--- src/rtl/shiftreg_cmd_sequencer_pkg.sv ---
// Shared encodings for the shift-register command sequencer: sel codes
// (identical to the shift register's own sel decode) and FSM states.
package shiftreg_cmd_sequencer_pkg;

  localparam logic [1:0] SEL_HOLD  = 2'b00;
  localparam logic [1:0] SEL_LEFT  = 2'b01;
  localparam logic [1:0] SEL_RIGHT = 2'b10;
  localparam logic [1:0] SEL_LOAD  = 2'b11;

  // Command opcodes share the sel encoding; 00 means nop on the command side.
  localparam logic [1:0] OP_NOP   = 2'b00;
  localparam logic [1:0] OP_LEFT  = 2'b01;
  localparam logic [1:0] OP_RIGHT = 2'b10;
  localparam logic [1:0] OP_LOAD  = 2'b11;

  typedef enum logic [1:0] {
    ST_IDLE  = 2'b00,
    ST_LOAD  = 2'b01,
    ST_SHIFT = 2'b10,
    ST_DONE  = 2'b11
  } state_t;

  // True for the two opcodes that expand into shift cycles.
  function automatic logic is_shift_op(input logic [1:0] op);
    return (op == OP_LEFT) || (op == OP_RIGHT);
  endfunction

endpackage

--- src/rtl/shiftreg_cmd_sequencer_counter.sv ---
// Down counter for the SHIFT phase: parallel load, saturating decrement
// (never wraps below zero), and a zero flag the FSM uses to exit SHIFT.
module shiftreg_cmd_sequencer_counter #(
  parameter int CNT_W = 4
) (
  input  logic             clk,
  input  logic             sync_reset_n,
  input  logic             load,
  input  logic [CNT_W-1:0] load_value,
  input  logic             dec,
  output logic [CNT_W-1:0] count,
  output logic             zero
);

  // Load has priority over decrement; decrement stops at zero.
  always_ff @(posedge clk) begin
    if (!sync_reset_n) begin
      count <= '0;
    end else if (load) begin
      count <= load_value;
    end else if (dec && (count != '0)) begin
      count <= count - 1'b1;
    end
  end

  assign zero = (count == '0);

endmodule

--- src/rtl/shiftreg_cmd_sequencer.sv ---
// Command sequencer for the universal shift register. Each accepted command
// expands into LOAD (1 cycle), SHIFT (count cycles) or nothing, always
// followed by a single DONE cycle that pulses done.
//
// Handshake: a command transfers on a rising edge where cmd_valid and
// cmd_ready are both high; cmd_ready is high only in IDLE and depends on the
// state register alone, so cmd_valid may stay asserted across commands and
// cmd_* are ignored whenever cmd_ready is low.
module shiftreg_cmd_sequencer
  import shiftreg_cmd_sequencer_pkg::*;
#(
  parameter int WIDTH = 2,
  parameter int CNT_W = 4
) (
  input  logic             clk,
  input  logic             sync_reset_n,
  input  logic             cmd_valid,
  output logic             cmd_ready,
  input  logic [1:0]       cmd_op,
  input  logic [WIDTH-1:0] cmd_data,
  input  logic [CNT_W-1:0] cmd_count,
  input  logic             cmd_fill,
  output logic [1:0]       sr_sel,
  output logic [WIDTH-1:0] sr_in,
  output logic             sr_rightshift,
  output logic             sr_leftshift,
  output logic             busy,
  output logic             done,
  output logic [1:0]       state_dbg
);

  state_t           state, state_next;
  logic [1:0]       op_q;
  logic             fill_q;
  logic [WIDTH-1:0] data_q;
  logic             cap_en;

  logic [1:0]       sel_next;
  logic [WIDTH-1:0] in_next;
  logic             fill_next;
  logic             busy_next;
  logic             done_next;

  logic             cnt_load;
  logic             cnt_dec;
  logic [CNT_W-1:0] cnt_value;
  logic             cnt_zero;
  logic             accept;

  assign cmd_ready = (state == ST_IDLE);
  assign accept    = cmd_valid && cmd_ready;
  assign state_dbg = state;

  // Shift cycle counter: holds the remaining shifts after the current one.
  shiftreg_cmd_sequencer_counter #(
    .CNT_W(CNT_W)
  ) u_counter (
    .clk         (clk),
    .sync_reset_n(sync_reset_n),
    .load        (cnt_load),
    .load_value  (cmd_count - {{(CNT_W-1){1'b0}}, 1'b1}),
    .dec         (cnt_dec),
    .count       (cnt_value),
    .zero        (cnt_zero)
  );

  // Next state plus next values of every registered output. Outputs are
  // computed for the state being entered so they line up with it.
  always_comb begin
    state_next = state;
    sel_next   = SEL_HOLD;
    in_next    = sr_in;
    fill_next  = 1'b0;
    busy_next  = 1'b0;
    done_next  = 1'b0;
    cnt_load   = 1'b0;
    cnt_dec    = 1'b0;
    cap_en     = 1'b0;
    case (state)
      ST_IDLE: begin
        if (accept) begin
          cap_en    = 1'b1;
          busy_next = 1'b1;
          if (cmd_op == OP_LOAD) begin
            state_next = ST_LOAD;
            sel_next   = SEL_LOAD;
            in_next    = cmd_data;
          end else if (is_shift_op(cmd_op) && (cmd_count != '0)) begin
            state_next = ST_SHIFT;
            sel_next   = cmd_op;
            fill_next  = cmd_fill;
            cnt_load   = 1'b1;
          end else begin
            state_next = ST_DONE;
            done_next  = 1'b1;
          end
        end
      end
      ST_LOAD: begin
        state_next = ST_DONE;
        busy_next  = 1'b1;
        done_next  = 1'b1;
      end
      ST_SHIFT: begin
        busy_next = 1'b1;
        if (cnt_zero) begin
          state_next = ST_DONE;
          done_next  = 1'b1;
        end else begin
          cnt_dec   = 1'b1;
          sel_next  = op_q;
          fill_next = fill_q;
        end
      end
      ST_DONE: begin
        state_next = ST_IDLE;
      end
      default: begin
        state_next = ST_IDLE;
      end
    endcase
  end

  // State register and registered outputs; reset aborts any command silently.
  always_ff @(posedge clk) begin
    if (!sync_reset_n) begin
      state         <= ST_IDLE;
      sr_sel        <= SEL_HOLD;
      sr_in         <= '0;
      sr_rightshift <= 1'b0;
      sr_leftshift  <= 1'b0;
      busy          <= 1'b0;
      done          <= 1'b0;
    end else begin
      state         <= state_next;
      sr_sel        <= sel_next;
      sr_in         <= in_next;
      sr_rightshift <= fill_next;
      sr_leftshift  <= fill_next;
      busy          <= busy_next;
      done          <= done_next;
    end
  end

  // Command capture: op and fill are replayed on every SHIFT cycle.
  always_ff @(posedge clk) begin
    if (!sync_reset_n) begin
      op_q   <= OP_NOP;
      fill_q <= 1'b0;
      data_q <= '0;
    end else if (cap_en) begin
      op_q   <= cmd_op;
      fill_q <= cmd_fill;
      data_q <= cmd_data;
    end
  end

  // data_q is kept for debug visibility of the last accepted load value.
  logic unused_ok;
  assign unused_ok = ^{data_q, cnt_value};

endmodule
--- config.mk ---
export PLATFORM = ihp-sg13g2
export DESIGN_NAME = shiftreg_cmd_sequencer
export DESIGN_NICKNAME = d
export VERILOG_FILES = /design/src/rtl/shiftreg_cmd_sequencer_pkg.sv /design/src/rtl/shiftreg_cmd_sequencer_counter.sv /design/src/rtl/shiftreg_cmd_sequencer.sv
export SDC_FILE = /design/constraint.sdc
export NUM_CORES = 1
export LEC_CHECK = 0
export ABC_AREA = 1
export BUFFER_PORTS_ARGS = -buffer_cell sg13g2_buf_4
export CAP_MARGIN = 0
export CORE_MARGIN = 24
export CORE_UTILIZATION = 30
export CTS_CLUSTER_SIZE = 4
export DETAILED_ROUTE_END_ITERATION = 8
export HOLD_SLACK_MARGIN = 0.05
export PLACE_DENSITY = 0.52
export SYNTH_ARGS = -nofsm -noshare
export SYNTH_HDL_FRONTEND = slang
export SYNTH_HIERARCHICAL = 1
export SYNTH_SLANG_ARGS = --single-unit
--- constraint.sdc ---
create_clock -name clk -period 1.4 [get_ports clk]
set_clock_uncertainty 0.2 [all_clocks]
set_input_delay 0.21 -clock clk [delete_from_list [all_inputs] [get_ports clk]]
set_output_delay 0.21 -clock clk [all_outputs]
set_load 0.02 [all_outputs]
==> run metrics, run 1 <==
outcome finished, final reports clean; CP max FO 8; final setup fails 0; fmax 764 MHz; fin nets 187; Comb power frac 0.252; Critical path buffers and inverters 2; H-tree depth 2; Required @ worst endpoint 1.24 ns; CTS Buffer Depth 2; clk sinks 16; initial antenna violation count 0; fin crit period 1.31 ns; RSZ-0062 raised after global routing no; PnR Total Power 1.28 mW; post-synth top area share 0.488; diode count 0; CTS root buf buf_4; clock-pin transition on the worst setup and hold timing paths 0.04 ns; via/cell ratio 4.88; setup total negative slack 0 ns; io pins 23; max-fanout violation count 0; Max Cap Violations 0; Synth cell types 22; Worst path max stage delay 0.21 ns; 1st-iter DRT viols 56; P per Cell Area 554 mW/mm²; critical path class flop to flop; commonest non-fill, non-tap cell in the layout buf_4; Initial Util 0.323; CP cell instances nor2_2 -> nand2_2 -> inv_4 -> nand2_2 -> nor2_2 -> inv_2 -> nand2_1 -> nor2_1 -> nor3_1; Sw Ratio 0.233; Metal2 Wirelength 1.60 mm; Metal3 WL post-DR 1.50 mm; Yosys reg bits 16; Least-Margin Pin Slew 0.231 ns; Setup crit end kind flop; Crit path max-delay family simple AND/OR/NAND/NOR gates; commonest cells after routing, fill and taps aside 27 x buf_4, 21 x inv_1, 16 x dfrbpq_1, 16 x tiehi, 15 x a21oi_1; first-pass GRT wire length 5.13 mm; WL final 3.13 mm; core area 0.00496 mm²; biggest area consumer among synthesized cells dfrbpq_1; Final Non-Filler Cells 173; Placed Cells 157; die width 121 µm; share of post-route cells with drive strength above 1 0.231; vias in the first global route 885; GR Metal4 Demand/Resource 0; fill cell count 323; vias 844; Metal4 wire length 34 µm; CP max-delay cell dfrbpq_1; warning count from the yosys run 4; Metal2 Use GR 0.0750; Vert. Die Dim 121 µm; largest net degree at the start of global routing 9; sequential power share 0.564; Slew headroom 0.908; Post-Syn Area 0.00161 mm²; Worst Hold Class input port to flop; Leak 176 nW; TritonCTS Buffers 5; # rows 18; WP data arrival 1.15 ns; post-DP HPWL 2.53 mm; Mean Syn Cell Area 14.1 µm²; RD Place Congestion 0.481; PortBufs 22; Metal3 Usage GRT 0.0600; Layout area overhead 43.5%; maximum vdd ir drop 3.63 mV; Layout Utilization 0.464; Switching Power 0.297 mW; Die ar. 0.0147 mm²; Clock power frac 0.184; DRC Markers 0; busiest layer in global routing Metal2; Worst-Skew Late Latency 0.18 ns; Int Power 0.980 mW; Initial DRT Pass Iterations 4; Area contributors post-synth dfrbpq_1 49%, a21oi_1 8.5%, inv_1 7.1%; Worst setup SP type flop; Main synth FF type dfrbpq_1; Routed Antenna Nets 0; Final Hold Viols 0; global-route usage over all layers 0.0334; Slew Viols, Final 0; wire per inst 18.1 µm; CTS tree done; well tap count 0; Synth Instances 114; grt ovf 0; Seq/Total Area, Yosys 0.488; Tcrit/Tclk final 0.935
==> worst paths after layout <==
| path | slack [ns] | end | cells past startpoint | start |
|---|---|---|---|---|
| setup / recovery | 0.09 | u_counter/count[2] | 9 | state_dbg[1] |
| hold / removal | 0.09 | sr_sel[0] | 4 | cmd_op[1] |
| setup reg to reg | 0.09 | u_counter/count[2] | 9 | state_dbg[1] |
| hold reg to reg | 0.11 | u_counter/count[3] | 2 | u_counter/count[3] |
==> kinds of logic after synthesis <==
family / Yosys count / synth area share
DFF: 16 / 0.488
AOI/OAI and AO/OA: 23 / 0.130
buffers and inverters: 24 / 0.0870
other: 2 / 0.00904
xor gates and xnor gates: 4 / 0.0362
and+or+nand+nor: 45 / 0.250
==> per-layer routing <==
| layer | up-vias | share of wire |
|---|---|---|
| Metal1 | 480 | - |
| Metal2 | 358 | 0.51 |
| Metal3 | 6 | 0.48 |
| Metal4 | 0 | 0.011 |
| Metal5 | - | 0 |
==> flip-flops by register name (all words and copies together), names as in the netlist <==
signal and flops:
sr_leftshift 1, done 1, sr_sel 2, op_q 2, sr_in 2, busy 1, u_counter/count 4, state_dbg 2
fill_q 1
==> cell type report <==
class / count / area, µm² / share of cell area
Multi-Input combinational cell: 72 / 679 / 0.294
Sequential cell: 16 / 784 / 0.340
Tie cell: 16 / 116 / 0.0504
Inverter: 23 / 132 / 0.0575
Clock buffer: 5 / 72.6 / 0.0315
Timing Repair Buffer: 41 / 521 / 0.226
==> through the flow <==
stage,worst slack [ns],area [µm²],hold WS (ns)
2_1_floorplan,0.0445,1710,0.0783
3_3_place_gp,0.0301,2080,0.0956
3_5_place_dp,0.0235,2080,0.101
4_1_cts,0.00492,2260,0.0806
5_1_grt,0.00718,2300,0.0916
6_report,0.0911,2300,0.0875
==> timing repair <==
action	CTS	global route
hold endpoints to repair	11	0
setup buffers	0	4
hold buffers	7	0
endpoints found under the setup margin	0	7
resized for setup	0	2
==> worst register-to-register path, stage delays in order (launching register included) <==
cell	delay (ns)
dfrbpq_1	0.21
nor2_2	0.10
nand2_2	0.10
inv_4	0.06
nand2_2	0.08
nor2_2	0.10
inv_2	0.09
nand2_1	0.07
nor2_1	0.04
nor3_1	0.11
==> Yosys cell counts (2+ instances only) <==
cell type,n
inv_1,21
dfrbpq_1,16
a21oi_1,15
nand2_1,13
nor2_1,8
o21ai_1,8
nor3_1,5
nand3_1,4
nor2_2,4
nand2_2,3
xnor2_1,3
nand2b_1,2
nand4_1,2
tiehi,2
==> power groups by stage <==
stage / Sequential [mW] / Clock, mW / Combinational [mW]
after floorplan: 0.741 / 0 / 0.154
after global placement: 0.726 / 0 / 0.292
after detailed placement: 0.727 / 0 / 0.294
after CTS: 0.720 / 0.249 / 0.310
after global routing: 0.726 / 0.270 / 0.359
final: 0.720 / 0.235 / 0.322
Power figures use the tool's default switching activity.
==> run 2, diff against run 1 <==
MAX_ROUTING_LAYER = Metal4   (was default)
==> run 2 against run 1 <==
Total power hardly changed. Critical path depth is 4 lower. Sequential cell count stayed put. First-iteration DRC count is 30% lower. Largest cell class unchanged. Highest routed layer unchanged. Setup slack hardly changed. Clock power hardly changed.
==> run metrics, run 2 (synthesis results as in run 1) <==
outcome finished, final reports clean; max FFs per register 4; Least-Margin Pin Slew 0.225 ns; placed inst area 0.00208 mm²; Worst setup SP type input port; Layout Utilization 0.464; fill cell count 323; core area 0.00496 mm²; PortBufs 22; io pins 23; maximum vdd ir drop 3.64 mV; fin crit period 1.31 ns; first-pass GRT wire length 5.16 mm; commonest non-fill, non-tap cell in the layout buf_4; grt ovf 0; Worst Hold Class input port to flop; wire per inst 18.1 µm; largest net degree at the start of global routing 9; largest register by flop count u_counter/count; P per Cell Area 555 mW/mm²; clk sinks 16; CTS Buffer Depth 2; PnR Total Power 1.28 mW; die width 121 µm; Slew Viols, Final 0; DRC Markers 0; RSZ-0062 raised after global routing no; Die ar. 0.0147 mm²; Worst-Skew Late Latency 0.18 ns; 1st-iter DRT viols 39; register area 784 µm²; fin nets 187; most used cell, CP dlygate4sd3_1; Slew headroom 0.910; share of post-route cells with drive strength above 1 0.231; well tap count 0; diode count 0; Setup crit end kind flop; Required @ worst endpoint 1.27 ns; commonest cells after routing, fill and taps aside 27 x buf_4, 21 x inv_1, 16 x dfrbpq_1, 16 x tiehi, 15 x a21oi_1; post-DP HPWL 2.53 mm; CTS tree done; Placed Cells 157; CP max-delay cell dlygate4sd3_1; vias in the first global route 894; CP cell instances dlygate4sd3_1 -> buf_4 -> o21ai_1 -> a21oi_1 -> dlygate4sd3_1; global-route usage over all layers 0.0465; Max Cap Violations 0; Final Hold Viols 0; # rows 18; WP data arrival 1.18 ns; setup total negative slack 0 ns; Routed Antenna Nets 0; Worst path max stage delay 0.37 ns; max-fanout violation count 0; final setup fails 0; H-tree depth 2; CP max FO 8; CTS root buf buf_4; RD Place Congestion 0.590; Tcrit/Tclk final 0.935; area of the multi-input gates 679 µm²; WL final 3.13 mm; TritonCTS Buffers 5; vias 839; Initial DRT Pass Iterations 4; Final Non-Filler Cells 173; Initial Util 0.323; Vert. Die Dim 121 µm; via/cell ratio 4.85; fmax 764 MHz; Layout area overhead 43.5%; initial antenna violation count 0; clock-pin transition on the worst setup and hold timing paths 0.04 ns; Leak 176 nW; Finished Cell Area 0.00230 mm²; critical path class input port to flop
run 2: cell counts in the layout (fill, tap and decap cells not counted):
No cell type changed its count.
run 2: report_power, final:
part / switching [mW] / internal, mW
clock: 0.106 / 0.131
sequential: 0.0232 / 0.697
combinational: 0.169 / 0.152
total: 0.298 / 0.980
run 2: stage by stage:
stage | setup slack (ns) | hold slack, ns
2_1_floorplan | 0.0445 | 0.0783
3_3_place_gp | 0.0301 | 0.0956
3_5_place_dp | 0.0235 | 0.101
4_1_cts | 0.00492 | 0.0806
5_1_grt | 0.00797 | 0.0916
6_report | 0.0907 | 0.0823
run 2: layout make-up:
type,count,area share
inverter,23,0.0575
tie,16,0.0504
clock buffer,5,0.0315
multi-input combinational,72,0.294
timing repair buffer,41,0.226
sequential,16,0.340
run 2: path summary, 6_finish.rpt:
| check | start | end | slack (ns) | cells past startpoint |
|---|---|---|---|---|
| setup / recovery | sync_reset_n | fill_q | 0.09 | 5 |
| hold / removal | cmd_op[1] | sr_sel[0] | 0.08 | 4 |
| setup reg to reg | state_dbg[1] | u_counter/count[2] | 0.10 | 9 |
| hold reg to reg | op_q[1] | op_q[1] | 0.12 | 2 |
run 2: metal layers:
layer   up-vias  global-route usage  routed length (µm)  part of all wire
Metal1      478                   -                   -                 -
Metal2      349              0.0754                1600              0.51
Metal3       12              0.0600                1480              0.47
Metal4        0                   0                  47             0.015
Metal5        -                   -                   0                 0
run 2: worst max-delay path, delay by kind of cell:
kind	cells	cell delay, ns
buffers and inverters	3	0.84
AO/OA/AOI/OAI	2	0.13
run 2: repair_timing:
action                                  in CTS  in global routing
endpoints found under the hold margin       11                  0
setup buffers                                0                  4
resized for setup                            0                  2
endpoints found under the setup margin       0                  7
hold buffers                                 7                  0
==> run 3, diff against run 2 <==
CELL_PAD_IN_SITES_DETAIL_PLACEMENT = 1   (was default)
CELL_PAD_IN_SITES_GLOBAL_PLACEMENT = 1   (was default)
PLACE_DENSITY = 0.65   (was 0.52)
==> run 3 against run 2 <==
Sequential cell count stayed put. Via count is 6.1% higher. Sequential share of layout area is 1.0 points lower. Clock power is 3% higher. Non-clock buffer count is 9 higher.
==> run metrics, run 3 (synthesis results as in run 1) <==
outcome finished, final reports clean; Worst Hold Class input port to flop; commonest cells after routing, fill and taps aside 27 x buf_4, 21 x inv_1, 20 x buf_1; WP data arrival 1.26 ns; vias 890; critical path class flop to flop; io pins 23; commonest non-fill, non-tap cell in the layout buf_4; Vert. Die Dim 121 µm; fmax 720 MHz; Slew headroom 0.904; max-fanout violation count 0; vias in the first global route 906; Initial DRT Pass Iterations 4; initial antenna violation count 0; Tcrit/Tclk final 0.992; Leak 156 nW; most used cell, CP nor2_2; Die ar. 0.0147 mm²; Required @ worst endpoint 1.27 ns; CP cell instances nor2_2 -> nand2_2 -> nor2_2 -> buf_1 -> a21oi_2 -> dlygate4sd3_1; global-route usage over all layers 0.0503; Slew Viols, Final 0; CP max-delay cell dlygate4sd3_1; WL final 3.73 mm; TritonCTS Buffers 5; CTS root buf buf_4; Routed Antenna Nets 0; Final Hold Viols 0; well tap count 0; 1st-iter DRT viols 59; largest net degree at the start of global routing 9; CTS Buffer Depth 2; H-tree depth 2; final setup fails 0; Crit path max-delay family buffers and inverters; P per Cell Area 547 mW/mm²; Critical path buffers and inverters 2; Worst setup SP type flop; fin crit period 1.39 ns; Layout area overhead 48.7%; core area 0.00496 mm²; first-pass GRT wire length 5.61 mm; # rows 18; die width 121 µm; fin nets 196; Initial Util 0.323; Max Cap Violations 0; setup total negative slack 0 ns; maximum vdd ir drop 3.07 mV; Setup crit end kind flop; Worst path max stage delay 0.38 ns; grt ovf 0; clock-pin transition on the worst setup and hold timing paths 0.04 ns; Least-Margin Pin Slew 0.241 ns; DRC Markers 0; CTS tree done; clk sinks 16; RD Place Congestion 0.571; CP max FO 6; Worst-Skew Late Latency 0.19 ns; wire per inst 20.5 µm; max FFs per register 4; post-DP HPWL 2.81 mm; largest register by flop count u_counter/count; PortBufs 22; share of post-route cells with drive strength above 1 0.236; Min Hold Slack 0.0744 ns; via/cell ratio 4.89; diode count 0; RSZ-0062 raised after global routing yes
-- run 3: cell count changes in the layout (fill, tap and decap cells not counted), sizes merged --
cell,before,now
buf,39,47
dlygate4sd3,7,8
-- run 3: worst paths after layout --
kind         cells past startpoint                  to                from  slack, ns
max reg2reg                      6            sr_in[1]        state_dbg[1]       0.01
min reg2reg                      2  u_counter/count[3]  u_counter/count[3]       0.11
min                              3                busy           cmd_valid       0.07
max                              6            sr_in[1]        state_dbg[1]       0.01
-- run 3: layout make-up --
| cell class | instances | area [µm²] |
|---|---|---|
| sequential | 16 | 787 |
| inverter | 23 | 132 |
| multi-input combinational | 72 | 684 |
| tie | 16 | 116 |
| clock buffer | 5 | 72.6 |
| timing repair buffer | 50 | 595 |
| fill | 368 | 2580 |
-- run 3: routing by layer --
| metal | vias up | routed length [µm] | GRT usage |
|---|---|---|---|
| Metal5 | - | 0 | - |
| Metal3 | 11 | 1430 | 0.0548 |
| Metal2 | 386 | 2260 | 0.0949 |
| Metal1 | 493 | - | - |
| Metal4 | 0 | 41 | 0 |
-- run 3: repair_timing --
action / in CTS / in global routing
pin swaps: 0 / 3
setup buffers: 0 / 10
hold buffers: 9 / 0
hold endpoints to repair: 11 / 0
endpoints found under the setup margin: 2 / 5
resized for setup: 1 / 4
-- run 3: report_power, final --
group	switching (mW)	internal (mW)
combinational	0.182	0.162
sequential	0.0208	0.699
clock	0.112	0.131
-- run 3: worst register-to-register path: stages (launching register included) --
cell	delay [ns]
dfrbpq_2	0.20
nor2_2	0.08
nand2_2	0.10
nor2_2	0.13
buf_1	0.11
a21oi_2	0.07
dlygate4sd3_1	0.39
-- run 3: per-stage QoR --
step / setup slack (ns) / cells / utilization / instance area [µm²] / power [mW]
after floorplan: 0.0445 / 128 / - / 1710 / 0.894
after global placement: 0.0510 / 159 / 0.421 / 2090 / 1.03
after detailed placement: 0.00965 / 159 / 0.421 / 2090 / 1.03
after CTS: 0.0159 / 173 / 0.467 / 2320 / 1.30
after global routing: -0.0468 / 182 / 0.481 / 2390 / 1.38
final: 0.0114 / 182 / 0.481 / 2390 / 1.31
